**config.mk**
```make
export PLATFORM = ihp-sg13g2
export DESIGN_NAME = yseq_ctrl_flat
export DESIGN_NICKNAME = d
export VERILOG_FILES = /design/src/rtl/yseq_if.sv /design/src/rtl/yseq_ctrl.sv /design/src/flat_wrapper.sv
export SDC_FILE = /design/constraint.sdc
export NUM_CORES = 1
export LEC_CHECK = 0
export ABC_AREA = 1
export BUFFER_PORTS_ARGS = -buffer_cell sg13g2_buf_2
export CORE_ASPECT_RATIO = 0.9
export CORE_MARGIN = 18
export CORE_UTILIZATION = 35
export DETAILED_ROUTE_END_ITERATION = 8
export MAX_ROUTING_LAYER = Metal4
export SKIP_LAST_GASP = 1
export SLEW_MARGIN = 0
export SYNTH_ARGS = -nofsm -noshare
export SYNTH_HDL_FRONTEND = slang
export SYNTH_SLANG_ARGS = --single-unit
```
**constraint.sdc**
```tcl
create_clock -name clk -period 1.5 [get_ports clk]
set_input_delay 0.15 -clock clk [delete_from_list [all_inputs] [get_ports clk]]
set_output_delay 0.15 -clock clk [all_outputs]
set_load 0.01 [all_outputs]
```
**src/rtl/yseq_if.sv**
```systemverilog
// yseq_if: datapath <-> sequencer control bundle
// master (datapath side): drives start, ins, zero; observes all control/status outputs
// slave (yseq_ctrl side): receives start, ins, zero; drives RegWrite, ALUSrc, MemRead,
//   MemWrite, Mem2Reg, op, pc_write, pc_sel, ins_count, busy, done, err
interface yseq_if;
  logic        start;
  logic [31:0] ins;
  logic        zero;
  logic        RegWrite, ALUSrc, MemRead, MemWrite, Mem2Reg;
  logic [2:0]  op;
  logic        pc_write;
  logic [1:0]  pc_sel;
  logic [15:0] ins_count;
  logic        busy, done, err;
  modport master(output start, ins, zero,
                 input RegWrite, ALUSrc, MemRead, MemWrite, Mem2Reg, op, pc_write, pc_sel,
                 ins_count, busy, done, err);
  modport slave(input start, ins, zero,
                output RegWrite, ALUSrc, MemRead, MemWrite, Mem2Reg, op, pc_write, pc_sel,
                ins_count, busy, done, err);
endinterface

```
**src/rtl/yseq_ctrl.sv**
```systemverilog
// yseq_ctrl: multi-cycle instruction sequencer that halts after MAX_INS retirements
// clk, rst_n (async active-low); bus: yseq_if.slave carrying start/ins/zero in and
// datapath controls, PC strobe/select, retired count and busy/done/err status out
module yseq_ctrl #(parameter int MAX_INS = 43) (
  input logic   clk,
  input logic   rst_n,
  yseq_if.slave bus
);
  typedef enum logic [2:0] {IDLE, FETCH, DECODE, EXEC, MEM, WB, HALT} state_t;
  localparam logic [15:0] MAXC = 16'(MAX_INS);
  state_t      st, nx;
  logic [6:0]  opc;
  logic [2:0]  f3;
  logic        f7, err_r;
  logic [15:0] cnt, cnt_n;
  logic        r_t, i_t, ld, sd, bq, jl, unk, ex, last;
  always_comb begin
    r_t = opc == 7'h33;
    i_t = opc == 7'h13;
    ld = opc == 7'h03;
    sd = opc == 7'h23;
    bq = opc == 7'h63;
    jl = opc == 7'h6F;
    unk = !(r_t || i_t || ld || sd || bq || jl);
    ex = st == EXEC || st == MEM || st == WB;
    // WB is only reached by sequences that end there, so it is always a retiring state
    last = (st == DECODE && unk) || (st == EXEC && bq) || (st == MEM && sd) || st == WB;
    cnt_n = cnt == 16'hFFFF ? cnt : cnt + 16'd1;
    nx = st;
    case (st)
      IDLE:    nx = bus.start ? FETCH : IDLE;
      FETCH:   nx = DECODE;
      DECODE:  nx = EXEC;
      EXEC:    nx = (ld || sd) ? MEM : WB;
      MEM:     nx = WB;
      default: nx = st;
    endcase
    if (last) nx = cnt_n >= MAXC ? HALT : FETCH;
    bus.pc_write = last;
    bus.pc_sel = !last ? 2'b00 : (bq && bus.zero) ? 2'b01 : jl ? 2'b10 : 2'b00;
    bus.ALUSrc = ex && (i_t || ld || sd || jl);
    bus.op = !ex ? 3'b010 :
             (r_t && f3 == 3'b000 && f7) ? 3'b110 :
             (r_t && f3 == 3'b111) ? 3'b000 :
             (r_t && f3 == 3'b110) ? 3'b001 :
             bq ? 3'b110 : 3'b010;
    bus.MemRead = st == MEM && ld;
    bus.MemWrite = st == MEM && sd;
    bus.Mem2Reg = st == WB && ld;
    bus.RegWrite = st == WB && (r_t || i_t || ld || jl);
    bus.busy = st == FETCH || st == DECODE || ex;
    bus.done = st == HALT;
    // err shows already in the DECODE cycle of an unknown opcode, then stays via err_r
    bus.err = err_r || (st == DECODE && unk);
    bus.ins_count = cnt;
  end
  always_ff @(posedge clk or negedge rst_n)
    if (!rst_n) begin
      st <= IDLE;
      opc <= '0;
      f3 <= '0;
      f7 <= 1'b0;
      cnt <= '0;
      err_r <= 1'b0;
    end else begin
      st <= nx;
      if (st == FETCH) begin
        opc <= bus.ins[6:0];
        f3 <= bus.ins[14:12];
        f7 <= bus.ins[30];
      end
      if (last) cnt <= cnt_n;
      if (st == DECODE && unk) err_r <= 1'b1;
    end
endmodule

```
**src/flat_wrapper.sv**
```systemverilog
// flat-port wrapper written by rule: the top's interface ports become plain ports
module yseq_ctrl_flat 
#(parameter int MAX_INS = 43)
  (clk, rst_n, bus_start, bus_ins, bus_zero, bus_RegWrite, bus_ALUSrc, bus_MemRead, bus_MemWrite, bus_Mem2Reg, bus_op, bus_pc_write, bus_pc_sel, bus_ins_count, bus_busy, bus_done, bus_err);
  yseq_if bus_i ();
  input logic clk;
  input logic rst_n;
  input wire logic [$bits(bus_i.start)-1:0] bus_start;
  input wire logic [$bits(bus_i.ins)-1:0] bus_ins;
  input wire logic [$bits(bus_i.zero)-1:0] bus_zero;
  output wire logic [$bits(bus_i.RegWrite)-1:0] bus_RegWrite;
  output wire logic [$bits(bus_i.ALUSrc)-1:0] bus_ALUSrc;
  output wire logic [$bits(bus_i.MemRead)-1:0] bus_MemRead;
  output wire logic [$bits(bus_i.MemWrite)-1:0] bus_MemWrite;
  output wire logic [$bits(bus_i.Mem2Reg)-1:0] bus_Mem2Reg;
  output wire logic [$bits(bus_i.op)-1:0] bus_op;
  output wire logic [$bits(bus_i.pc_write)-1:0] bus_pc_write;
  output wire logic [$bits(bus_i.pc_sel)-1:0] bus_pc_sel;
  output wire logic [$bits(bus_i.ins_count)-1:0] bus_ins_count;
  output wire logic [$bits(bus_i.busy)-1:0] bus_busy;
  output wire logic [$bits(bus_i.done)-1:0] bus_done;
  output wire logic [$bits(bus_i.err)-1:0] bus_err;
  assign bus_i.start = bus_start;
  assign bus_i.ins = bus_ins;
  assign bus_i.zero = bus_zero;
  assign bus_RegWrite = bus_i.RegWrite;
  assign bus_ALUSrc = bus_i.ALUSrc;
  assign bus_MemRead = bus_i.MemRead;
  assign bus_MemWrite = bus_i.MemWrite;
  assign bus_Mem2Reg = bus_i.Mem2Reg;
  assign bus_op = bus_i.op;
  assign bus_pc_write = bus_i.pc_write;
  assign bus_pc_sel = bus_i.pc_sel;
  assign bus_ins_count = bus_i.ins_count;
  assign bus_busy = bus_i.busy;
  assign bus_done = bus_i.done;
  assign bus_err = bus_i.err;
  yseq_ctrl #(.MAX_INS(MAX_INS)) u_core (.clk(clk), .rst_n(rst_n), .bus(bus_i));
endmodule
```
**ihp-sg13g2_excerpts/config.mk**
```make
# Some lines of ihp-sg13g2/config.mk
# A value set with ?= is a default, which the design's own settings replace.
export DONT_USE_CELLS += \
sg13g2_lgcp_1 \
sg13g2_sighold \
sg13g2_slgcp_1 \
sg13g2_dfrbp_2
export MIN_ROUTING_LAYER    ?= Metal2
export MAX_ROUTING_LAYER    ?= Metal5
```
**ihp-sg13g2_excerpts/tech.lef**
```lef
# Some lines of ihp-sg13g2/lef/sg13g2_tech.lef
LAYER Metal2
  TYPE ROUTING ;
  DIRECTION VERTICAL ;
  PITCH 0.48 ;
  WIDTH 0.20 ;
END Metal2
LAYER Metal3
  TYPE ROUTING ;
  DIRECTION HORIZONTAL ;
  PITCH 0.42 ;
  WIDTH 0.20 ;
END Metal3
LAYER Metal4
  TYPE ROUTING ;
  DIRECTION VERTICAL ;
  PITCH 0.48 ;
  WIDTH 0.20 ;
END Metal4
LAYER Metal5
  TYPE ROUTING ;
  DIRECTION HORIZONTAL ;
  PITCH 0.42 ;
  WIDTH 0.20 ;
END Metal5
# Some lines of ihp-sg13g2/lef/sg13g2_stdcell.lef
SITE CoreSite
  CLASS CORE ;
  SIZE 0.48 BY 3.78 ;
END CoreSite
```
**ihp-sg13g2_excerpts/setRC.tcl**
```tcl
# Some lines of ihp-sg13g2/setRC.tcl
# Resistance in kohm and capacitance in pF, per um of wire. Final timing uses extracted values instead.
set_layer_rc -layer Metal2 -resistance 2.53519E-03 -capacitance 1.69121E-04
set_layer_rc -layer Metal3 -resistance 1.54329E-03 -capacitance 1.82832E-04
set_layer_rc -layer Metal4 -resistance 6.31424E-04 -capacitance 1.66454E-04
set_layer_rc -layer Metal5 -resistance 6.84051E-04 -capacitance 8.57431E-05
set_wire_rc -signal -resistance 2.07259E-03 -capacitance 1.73072E-04
set_wire_rc -clock -resistance 2.48603E-03 -capacitance 1.44812E-04
```
**ihp-sg13g2_excerpts/cells.lib**
```liberty
/* Excerpt of the cell library that the flow read, with its values unchanged. It holds, for a
   selection of cell families, the type with the most total area after synthesis. It also covers
   part of the worst setup path after layout. Some of that path's arcs have their delay table, in
   full. Everything else is left out. */
/* ihp-sg13g2/lib/sg13g2_stdcell_typ_1p20V_25C.lib */
library (sg13g2_stdcell_typ_1p20V_25C) {
  delay_model : table_lookup;
  capacitive_load_unit (1,pf);
  leakage_power_unit : "1pW";
  time_unit : "1ns";
  voltage_unit : "1V";
  nom_temperature : 25;
  nom_voltage : 1.2;
  operating_conditions (sg13g2_stdcell_typ_1p20V_25C) {
    process : 1;
    temperature : 25;
    voltage : 1.2;
  }
  lu_table_template (TIMING_DELAY_7x7ds1) {
    variable_1 : input_net_transition;
    variable_2 : total_output_net_capacitance;
  }
  cell (sg13g2_buf_1) {
    area : 7.2576;
    pin (X) {
      direction : "output";
      function : "A";
      timing () {
        related_pin : "A";
        timing_sense : positive_unate;
        timing_type : combinational;
        cell_fall (TIMING_DELAY_7x7ds1) {
          index_1 ("0.0186, 0.0966, 0.174, 0.3294, 0.6408, 1.263, 2.5074");
          index_2 ("0.001, 0.0234, 0.039, 0.0648, 0.108, 0.18, 0.3");
          values ( \
            "0.0526983, 0.107891, 0.142774, 0.200168, 0.296146, 0.455843, 0.722237", \
            "0.0854813, 0.142136, 0.177085, 0.234525, 0.330515, 0.491617, 0.756459", \
            "0.105421, 0.163464, 0.198522, 0.256115, 0.352066, 0.511884, 0.778005", \
            "0.132725, 0.194589, 0.229552, 0.287209, 0.383192, 0.54323, 0.809102", \
            "0.16867, 0.237272, 0.27227, 0.32979, 0.425438, 0.585066, 0.851331", \
            "0.212305, 0.292907, 0.329177, 0.387075, 0.482603, 0.641712, 0.908017", \
            "0.262584, 0.362418, 0.402889, 0.463657, 0.559591, 0.719389, 0.985341" \
          );
        }
      }
    }
    pin (A) {
      direction : "input";
      capacitance : 0.00226339;
    }
  }
  cell (sg13g2_dfrbpq_1) {
    area : 48.9888;
    cell_leakage_power : 510.516;
    pin (Q) {
      direction : "output";
      function : "IQ";
      timing () {
        related_pin : "CLK";
        timing_sense : non_unate;
        timing_type : rising_edge;
        cell_fall (TIMING_DELAY_7x7ds1) {
          index_1 ("0.0186, 0.0966, 0.174, 0.3294, 0.6408, 1.263, 2.5074");
          index_2 ("0.001, 0.0234, 0.039, 0.0648, 0.108, 0.18, 0.3");
          values ( \
            "0.154285, 0.209118, 0.243731, 0.300859, 0.396453, 0.555453, 0.820278", \
            "0.191894, 0.246853, 0.281603, 0.338701, 0.434144, 0.593605, 0.857955", \
            "0.217177, 0.272107, 0.306819, 0.363899, 0.459339, 0.618299, 0.883161", \
            "0.253708, 0.308658, 0.343414, 0.400468, 0.495945, 0.654813, 0.919667", \
            "0.304544, 0.359502, 0.394272, 0.451322, 0.546755, 0.705678, 0.97054", \
            "0.373717, 0.428682, 0.463415, 0.520528, 0.615938, 0.774976, 1.03977", \
            "0.460282, 0.51517, 0.549932, 0.607023, 0.702482, 0.861511, 1.12629" \
          );
        }
      }
    }
    pin (CLK) {
      direction : "input";
      capacitance : 0.00276968;
    }
    pin (D) {
      direction : "input";
      capacitance : 0.00141962;
    }
    pin (RESET_B) {
      direction : "input";
      capacitance : 0.00508666;
    }
    ff (IQ,IQN) {
      clear : "RESET_B'";
      clocked_on : "CLK";
      next_state : "D";
    }
  }
  cell (sg13g2_nand2_1) {
    area : 7.2576;
    cell_leakage_power : 81.2456;
    pin (Y) {
      direction : "output";
      function : "!(A*B)";
    }
    pin (A) {
      direction : "input";
      capacitance : 0.00288593;
    }
    pin (B) {
      direction : "input";
      capacitance : 0.00297812;
    }
  }
  cell (sg13g2_nor2_1) {
    area : 7.2576;
    cell_leakage_power : 82.9235;
    pin (Y) {
      direction : "output";
      function : "!(A+B)";
    }
    pin (A) {
      direction : "input";
      capacitance : 0.00304068;
    }
    pin (B) {
      direction : "input";
      capacitance : 0.00291906;
    }
  }
}
```
Yosys cells after proc, flatten, opt, wreduce, memory -nomap -nowiden
Index checks and enable logic that the tools add are counted.
- bits in registers: 31
- input bits: 36
- output and inout port bits: 30
- logic and storage cells: 71
- add/subtract/negate cells: 1
- order comparisons: 1
- equal/unequal tests: 15
- mux-type cells: 14
- reduce and logical (&&, ||, !) cells: 34
- operator list (cell ; count):
    two-way mux 3 bit ; 7
    logical OR 1 bit ; 18
    adder 16 x 1 -> 16 bit, second input constant ; 1
    == test 16 bit, second input constant ; 1
    greater-or-equal comparator 16 x 6 -> 1 bit, second input constant ; 1
    two-way mux 16 bit ; 1
    == test 3 bit, second input constant ; 5
    case mux 3 bit (5 select lines) ; 1
    == test 7 x 6 -> 1 bit, second input constant ; 2
    == test 7 bit, second input constant ; 2
    logical AND 1 bit ; 12
    == test 7 x 2 -> 1 bit, second input constant ; 1
    == test 7 x 5 -> 1 bit, second input constant ; 1
    == test 3 x 2 -> 1 bit, second input constant ; 2
    logical NOT 3 bit ; 2
    two-way mux 2 bit ; 3
    nonzero test 6 bit ; 1
    == test 3 x 1 -> 1 bit, second input constant ; 1
    two-way mux 1 bit ; 2
    logical NOT 1 bit ; 1

Logic depth before layout (Yosys ltp)
- depth after elaboration: 12
- gate-level depth with buffers: 14
- depth with buffers taken out: 13

Worst setup path after synthesis
No wires, ideal clock.
- path kind: flip-flop to flip-flop
- from: register u_core.cnt[1], in the netlist u_core.bus.ins_count[1]
- to: register u_core.st[0]
- setup time: 0.120 ns
- arrival: 1.312 ns
- required time: 1.380 ns
- setup slack: 0.068 ns
- stages on the path, launching flop included: 12
- buffers on the path: 1
- period minus slack after synthesis: 1.432 ns
- cell sequence: dfrbpq_1 -> nand2_2 -> nor3_2 -> nand3_1 -> nor3_2 -> and3_1 -> nand3_1 -> buf_4 -> nand2_2 -> nand2_2 -> nand4_1 -> nand2_1
- cells in the longest elaborated chain, start to end: 5
- elaborated cells between the ends (all ways): 6
- classes of those cells: add/sub: 1; order compare: 1; eq/ne: 1; mux: 3
- ends and longest elaborated chain (element ; RTL line ; RTL):
    from (decl) ; yseq_ctrl.sv:15 ; logic [15:0] cnt, cnt_n;
    from (signal assigned) ; yseq_ctrl.sv:72 ; if (last) cnt <= cnt_n;
    adder 16 x 1 -> 16 bit / == test 16 bit (equally long branches) ; yseq_ctrl.sv:28 ; cnt_n = cnt == 16'hFFFF ? cnt : cnt + 16'd1;
    two-way mux 16 bit (*) ; yseq_ctrl.sv:28 ;
    greater-or-equal comparator 16 x 6 -> 1 bit (*) ; yseq_ctrl.sv:38 ; if (last) nx = cnt_n >= MAXC ? HALT : FETCH;
    two-way mux 3 bit (*) (2 in a row) ; yseq_ctrl.sv:38 ;
    to (signal assigned) ; yseq_ctrl.sv:66 ; st <= nx;
    to (decl) ; yseq_ctrl.sv:11 ; state_t st, nx;
Every way passes the cells marked *; elsewhere a longest branch is shown, timed or not.
A chain may end at the register's enable or synchronous reset.

Final worst setup path
- from: register u_core.st[1]
- to: output bus_op[0]
- cells in the longest elaborated chain, start to end: 4
- elaborated cells between the ends (all ways): 6
- classes of those cells: eq/ne: 3; mux: 1; reduce/logical: 2
- ends and longest elaborated chain (element ; RTL line ; RTL):
    == test 3 x 2 -> 1 bit / == test 3 bit (equally long branches) ; yseq_ctrl.sv:25 ; ex = st == EXEC || st == MEM || st == WB;
    logical OR 1 bit ; yseq_ctrl.sv:25 ;
    logical OR 1 bit (*) ; yseq_ctrl.sv:25 ;
    two-way mux 3 bit (*) ; yseq_ctrl.sv:42 ; bus.op = !ex ? 3'b010 :
    to (decl) ; flat_wrapper.sv:16 ; output wire logic [$bits(bus_i.op)-1:0] bus_op;
Marks and branches as above.

Use of the excerpt's cells after synthesis
- cells by type (cell type ; count ; total area (um^2)):
    dfrbpq_1 ; 31 ; 1518.7
    nand2_1 ; 25 ; 181.4
    nor2_1 ; 22 ; 159.7
    buf_1 ; 4 ; 29.0
    types not in the excerpt (22) ; 123 ; 1215.6
    total ; 205 ; 3104.4

Worst setup path after layout, arc by arc
Extracted parasitics: loads include the wires, and delays are computed at the effective capacitance, not at the whole load.
- path kind: flip-flop to output port
- launch clock arrival: 0.2205 ns
- arcs (cell type ; pins ; edge in and out ; input wire delay (ns) ; slew at the input (ns) ; fanout ; load (pF) ; arc delay (ns) ; arrival at the output (ns)):
    dfrbpq_1 ; CLK to Q ; rise to fall ; 0.0000 ; 0.0376 ; 6 ; 0.0227 ; 0.2165 ; 0.4370
    inv_1 ; A to Y ; fall to rise ; 0.0002 ; 0.0767 ; 1 ; 0.0048 ; 0.0486 ; 0.4858
    nand3_1 ; A to Y ; rise to fall ; 0.0000 ; 0.0377 ; 2 ; 0.0114 ; 0.1150 ; 0.6008
    buf_1 ; A to X ; fall to fall ; 0.0001 ; 0.1154 ; 4 ; 0.0181 ; 0.1337 ; 0.7346
    nand3_1 ; B to Y ; fall to rise ; 0.0002 ; 0.0656 ; 1 ; 0.0038 ; 0.0551 ; 0.7899
    inv_1 ; A to Y ; rise to fall ; 0.0000 ; 0.0466 ; 4 ; 0.0218 ; 0.0841 ; 0.8740
    nor4_2 ; D to Y ; fall to rise ; 0.0001 ; 0.0779 ; 2 ; 0.0112 ; 0.1427 ; 1.0168
    nand3_1 ; B to Y ; rise to fall ; 0.0002 ; 0.1541 ; 2 ; 0.0073 ; 0.1356 ; 1.1527
    nor2_1 ; B to Y ; fall to rise ; 0.0000 ; 0.0985 ; 1 ; 0.0044 ; 0.0806 ; 1.2333
    buf_2 ; A to X ; rise to rise ; 0.0000 ; 0.0675 ; 1 ; 0.0127 ; 0.0976 ; 1.3309
- arrival: 1.3311 ns
- required time: 1.3500 ns
- setup slack: 0.0189 ns

==> impl_results.md <==
* Placer Congestion at 0.599
* Tot GR Track Use at 0.0708
* Rows at 23
* Post-Syn Area at 3100 um^2
* Synth-to-Final Area Change at 26.5%
* Yosys warnings at 1
* Residual DRC at 0
* Critical Path Start Type: register
* Hold Crit Class: primary input to register
* Syn_area_per_cell at 15.1 um^2
* Core region area at 8600 um^2
* Vias at 1,601
* DR iter-0 viols at 62
* Setup TNS at 0 ps
* DIE WIDTH at 135 um
* Io pins at 66
* Cell area after layout at 3930 um^2
* Commonest cells after routing, fill and taps aside: buf_2 (44), buf_1 (38), dfrbpq_1 (29), nand2_1 (23), inv_1 (22)
* Mapped Nets at 241
* Post-Layout Cell Count at 292
* Fmax at 675 MHz
* Maximum VDD drop at 10.6 mV
* Die ar. at 17,000 um^2
* Largest net degree at the start of global routing at 9
* Sequential area share after synthesis at 0.489
* Fillers at 551
* Longest Clk Path Bufs at 2
* DP HPWL at 4720 um
* # port buffers at 44
* CP required at 1350 ps
* Diode count at 0
* H-tree levels at 3
* Area contributors post-synth: dfrbpq_1 (49%), nand2_1 (5.8%), nor2_1 (5.1%), nand3_1 (4.4%), inv_1 (4.0%)
* Rel. slew slack at 0.903
* Sequential fraction of design power at 0.519
* Most common cell after layout, fill and taps aside: buf_2
* Worst-Skew Late Latency at 220 ps
* Global-route wire length before repair at 9540 um
* Starting Density at 0.361
* Metal2 WL at 3450 um
* DRT Pass-1 Iters at 4
* Dpl cell area at 3640 um^2
* Yosys top cell area share at 0.489
* Worst Setup End Kind: primary output
* Arrival time worst endpoint at 1330 ps
* Die height at 125 um
* NumNets Final at 329
* Slew Viols, Final at 0
* Clock skew at 3.81 ps
* Antenna viol nets, final at 0
* Dpl cells at 269
* Netlist cell types at 26
* # hold bufs at CTS at 0
* Initial antenna violation count at 0
* Max-fanout violation count at 0
* Root Buffer: buf_4
* Psw at 943 uW
* Area leader, netlist: dfrbpq_1
* Switching share of power at 0.299
* CTS tree: built
* Tapcell count at 0
* Post-synthesis register bit count at 31
* Clock buffer count from CTS at 9
* Metal3 wire len at 2610 um
* Clock Power Share at 0.131
* Comb power frac at 0.350
* Layout cell share with drive strength beyond 1 at 0.274
* Final period util at 0.987
* Setup violations, final at 0
* Top FF cell, synth: dfrbpq_1
* Status: completed
* Min Tclk post-route at 1480 ps
* Vias per cell at 5.48
* CP Class: register to primary output
* GRT overflow at 0
* Worst Hold Margin at 107 ps
* Reg clk slew, reported paths at 40 ps
* Cells after Synth at 205
* WL/cell at 21.4 um
* Unrepaired setup endpoints after global routing: true
* Int Power at 2210 uW
* Worst-margin pin slew at 244 ps
* Static leakage at 0.306 uW
* Peak fanout along the critical path at 6
* # clock sinks at 31
* Vias in the first global route at 1,661
* DR WL Metal4 at 178 um
* Fin. Hold Viols at 0
* Cell Pwr Density at 803 nW/um^2
* Max_cap viols at 0
* Total Wirelength at 6240 um
area by class of cell:
cell class | instances | area, um^2 | share of cell area
timing repair buffer | 84 | 704 | 0.179
inverter | 26 | 151 | 0.0384
sequential | 31 | 1520 | 0.388
clock inverter | 1 | 5.44 | 0.00139
multi-input combinational | 141 | 1410 | 0.360
clock buffer | 9 | 131 | 0.0333
cells by family after synthesis:
kind of cell / count (synthesis) / share of synthesized area
and+or+nand+nor: 100 / 0.293
buffers and inverters: 33 / 0.0672
DFF: 31 / 0.489
AOI/OAI and AO/OA: 30 / 0.0929
xor gates and xnor gates: 6 / 0.0281
muxes: 5 / 0.0292
worst max-delay path: stages, from the launching register on:
cell	delay, ps
dfrbpq_1	220
inv_1	50
nand3_1	110
buf_1	130
nand3_1	60
inv_1	80
nor4_2	140
nand3_1	140
nor2_1	80
buf_2	100
cells in the mapped netlist (5+ instances only):
cell	number
dfrbpq_1	31
nand2_1	25
inv_1	23
nor2_1	22
nand3_1	15
a21oi_1	13
o21ai_1	12
nand4_1	7
nor3_1	6
xnor2_1	6
mux2_1	5
nand2_2	5
nor4_1	5
path summary, 6_finish.rpt:
| path | slack (ps) | startpoint | end | cells past startpoint |
|---|---|---|---|---|
| max in group asynchronous | 1020 | rst_n | u_core.bus.ins_count[7]$_DFFE_PN0P_ | 2 |
| worst max register to register | 20 | u_core.opc[0]$_DFFE_PN0P_ | u_core.bus.ins_count[14]$_DFFE_PN0P_ | 11 |
| worst max-delay path | 20 | u_core.st[1]$_DFFE_PN0P_ | bus_op[0] | 9 |
| min in group asynchronous | 170 | rst_n | u_core.opc[5]$_DFFE_PN0P_ | 1 |
| worst min register to register | 280 | u_core.err_r$_DFFE_PN0P_ | u_core.err_r$_DFFE_PN0P_ | 1 |
| worst min-delay path | 110 | bus_ins[5] | u_core.opc[5]$_DFFE_PN0P_ | 3 |
stage by stage:
stage	util	total power (uW)	setup WS [ps]
2_1_floorplan	-	2330	67.9
5_1_grt	0.457	3350	-116
4_1_cts	0.441	3110	-36.6
6_report	0.457	3150	18.9
3_3_place_gp	0.424	2670	67.1
3_5_place_dp	0.424	2680	64.0
power by group through the flow:
stage                     combinational [uW]  sequential [uW]  clock [uW]
final                                   1100             1630         413
after global routing                    1230             1660         457
after CTS                               1050             1630         430
after global placement                  1030             1640           0
after detailed placement                1040             1640           0
after floorplan                          684             1640           0
metal layers:
layer / share of wire / vias up / track usage
Metal1: - / 889 / -
Metal2: 0.55 / 681 / 0.127
Metal3: 0.42 / 31 / 0.0826
Metal4: 0.029 / 0 / 0
Metal5: 0 / - / -
registers in the layout (all words and copies together) (netlist names):
signal                flops
u_core.err_r              1
u_core.bus.ins_count     16
u_core.f3                 3
u_core.opc                7
u_core.st                 3
u_core.f7                 1
what timing repair did:
action                     4_1_cts  5_1_grt
setup buffers                    3       12
resized for setup                0       13
setup endpoints to repair        3       21
pin swaps                        2       14
(Power assumes the default switching activity.)
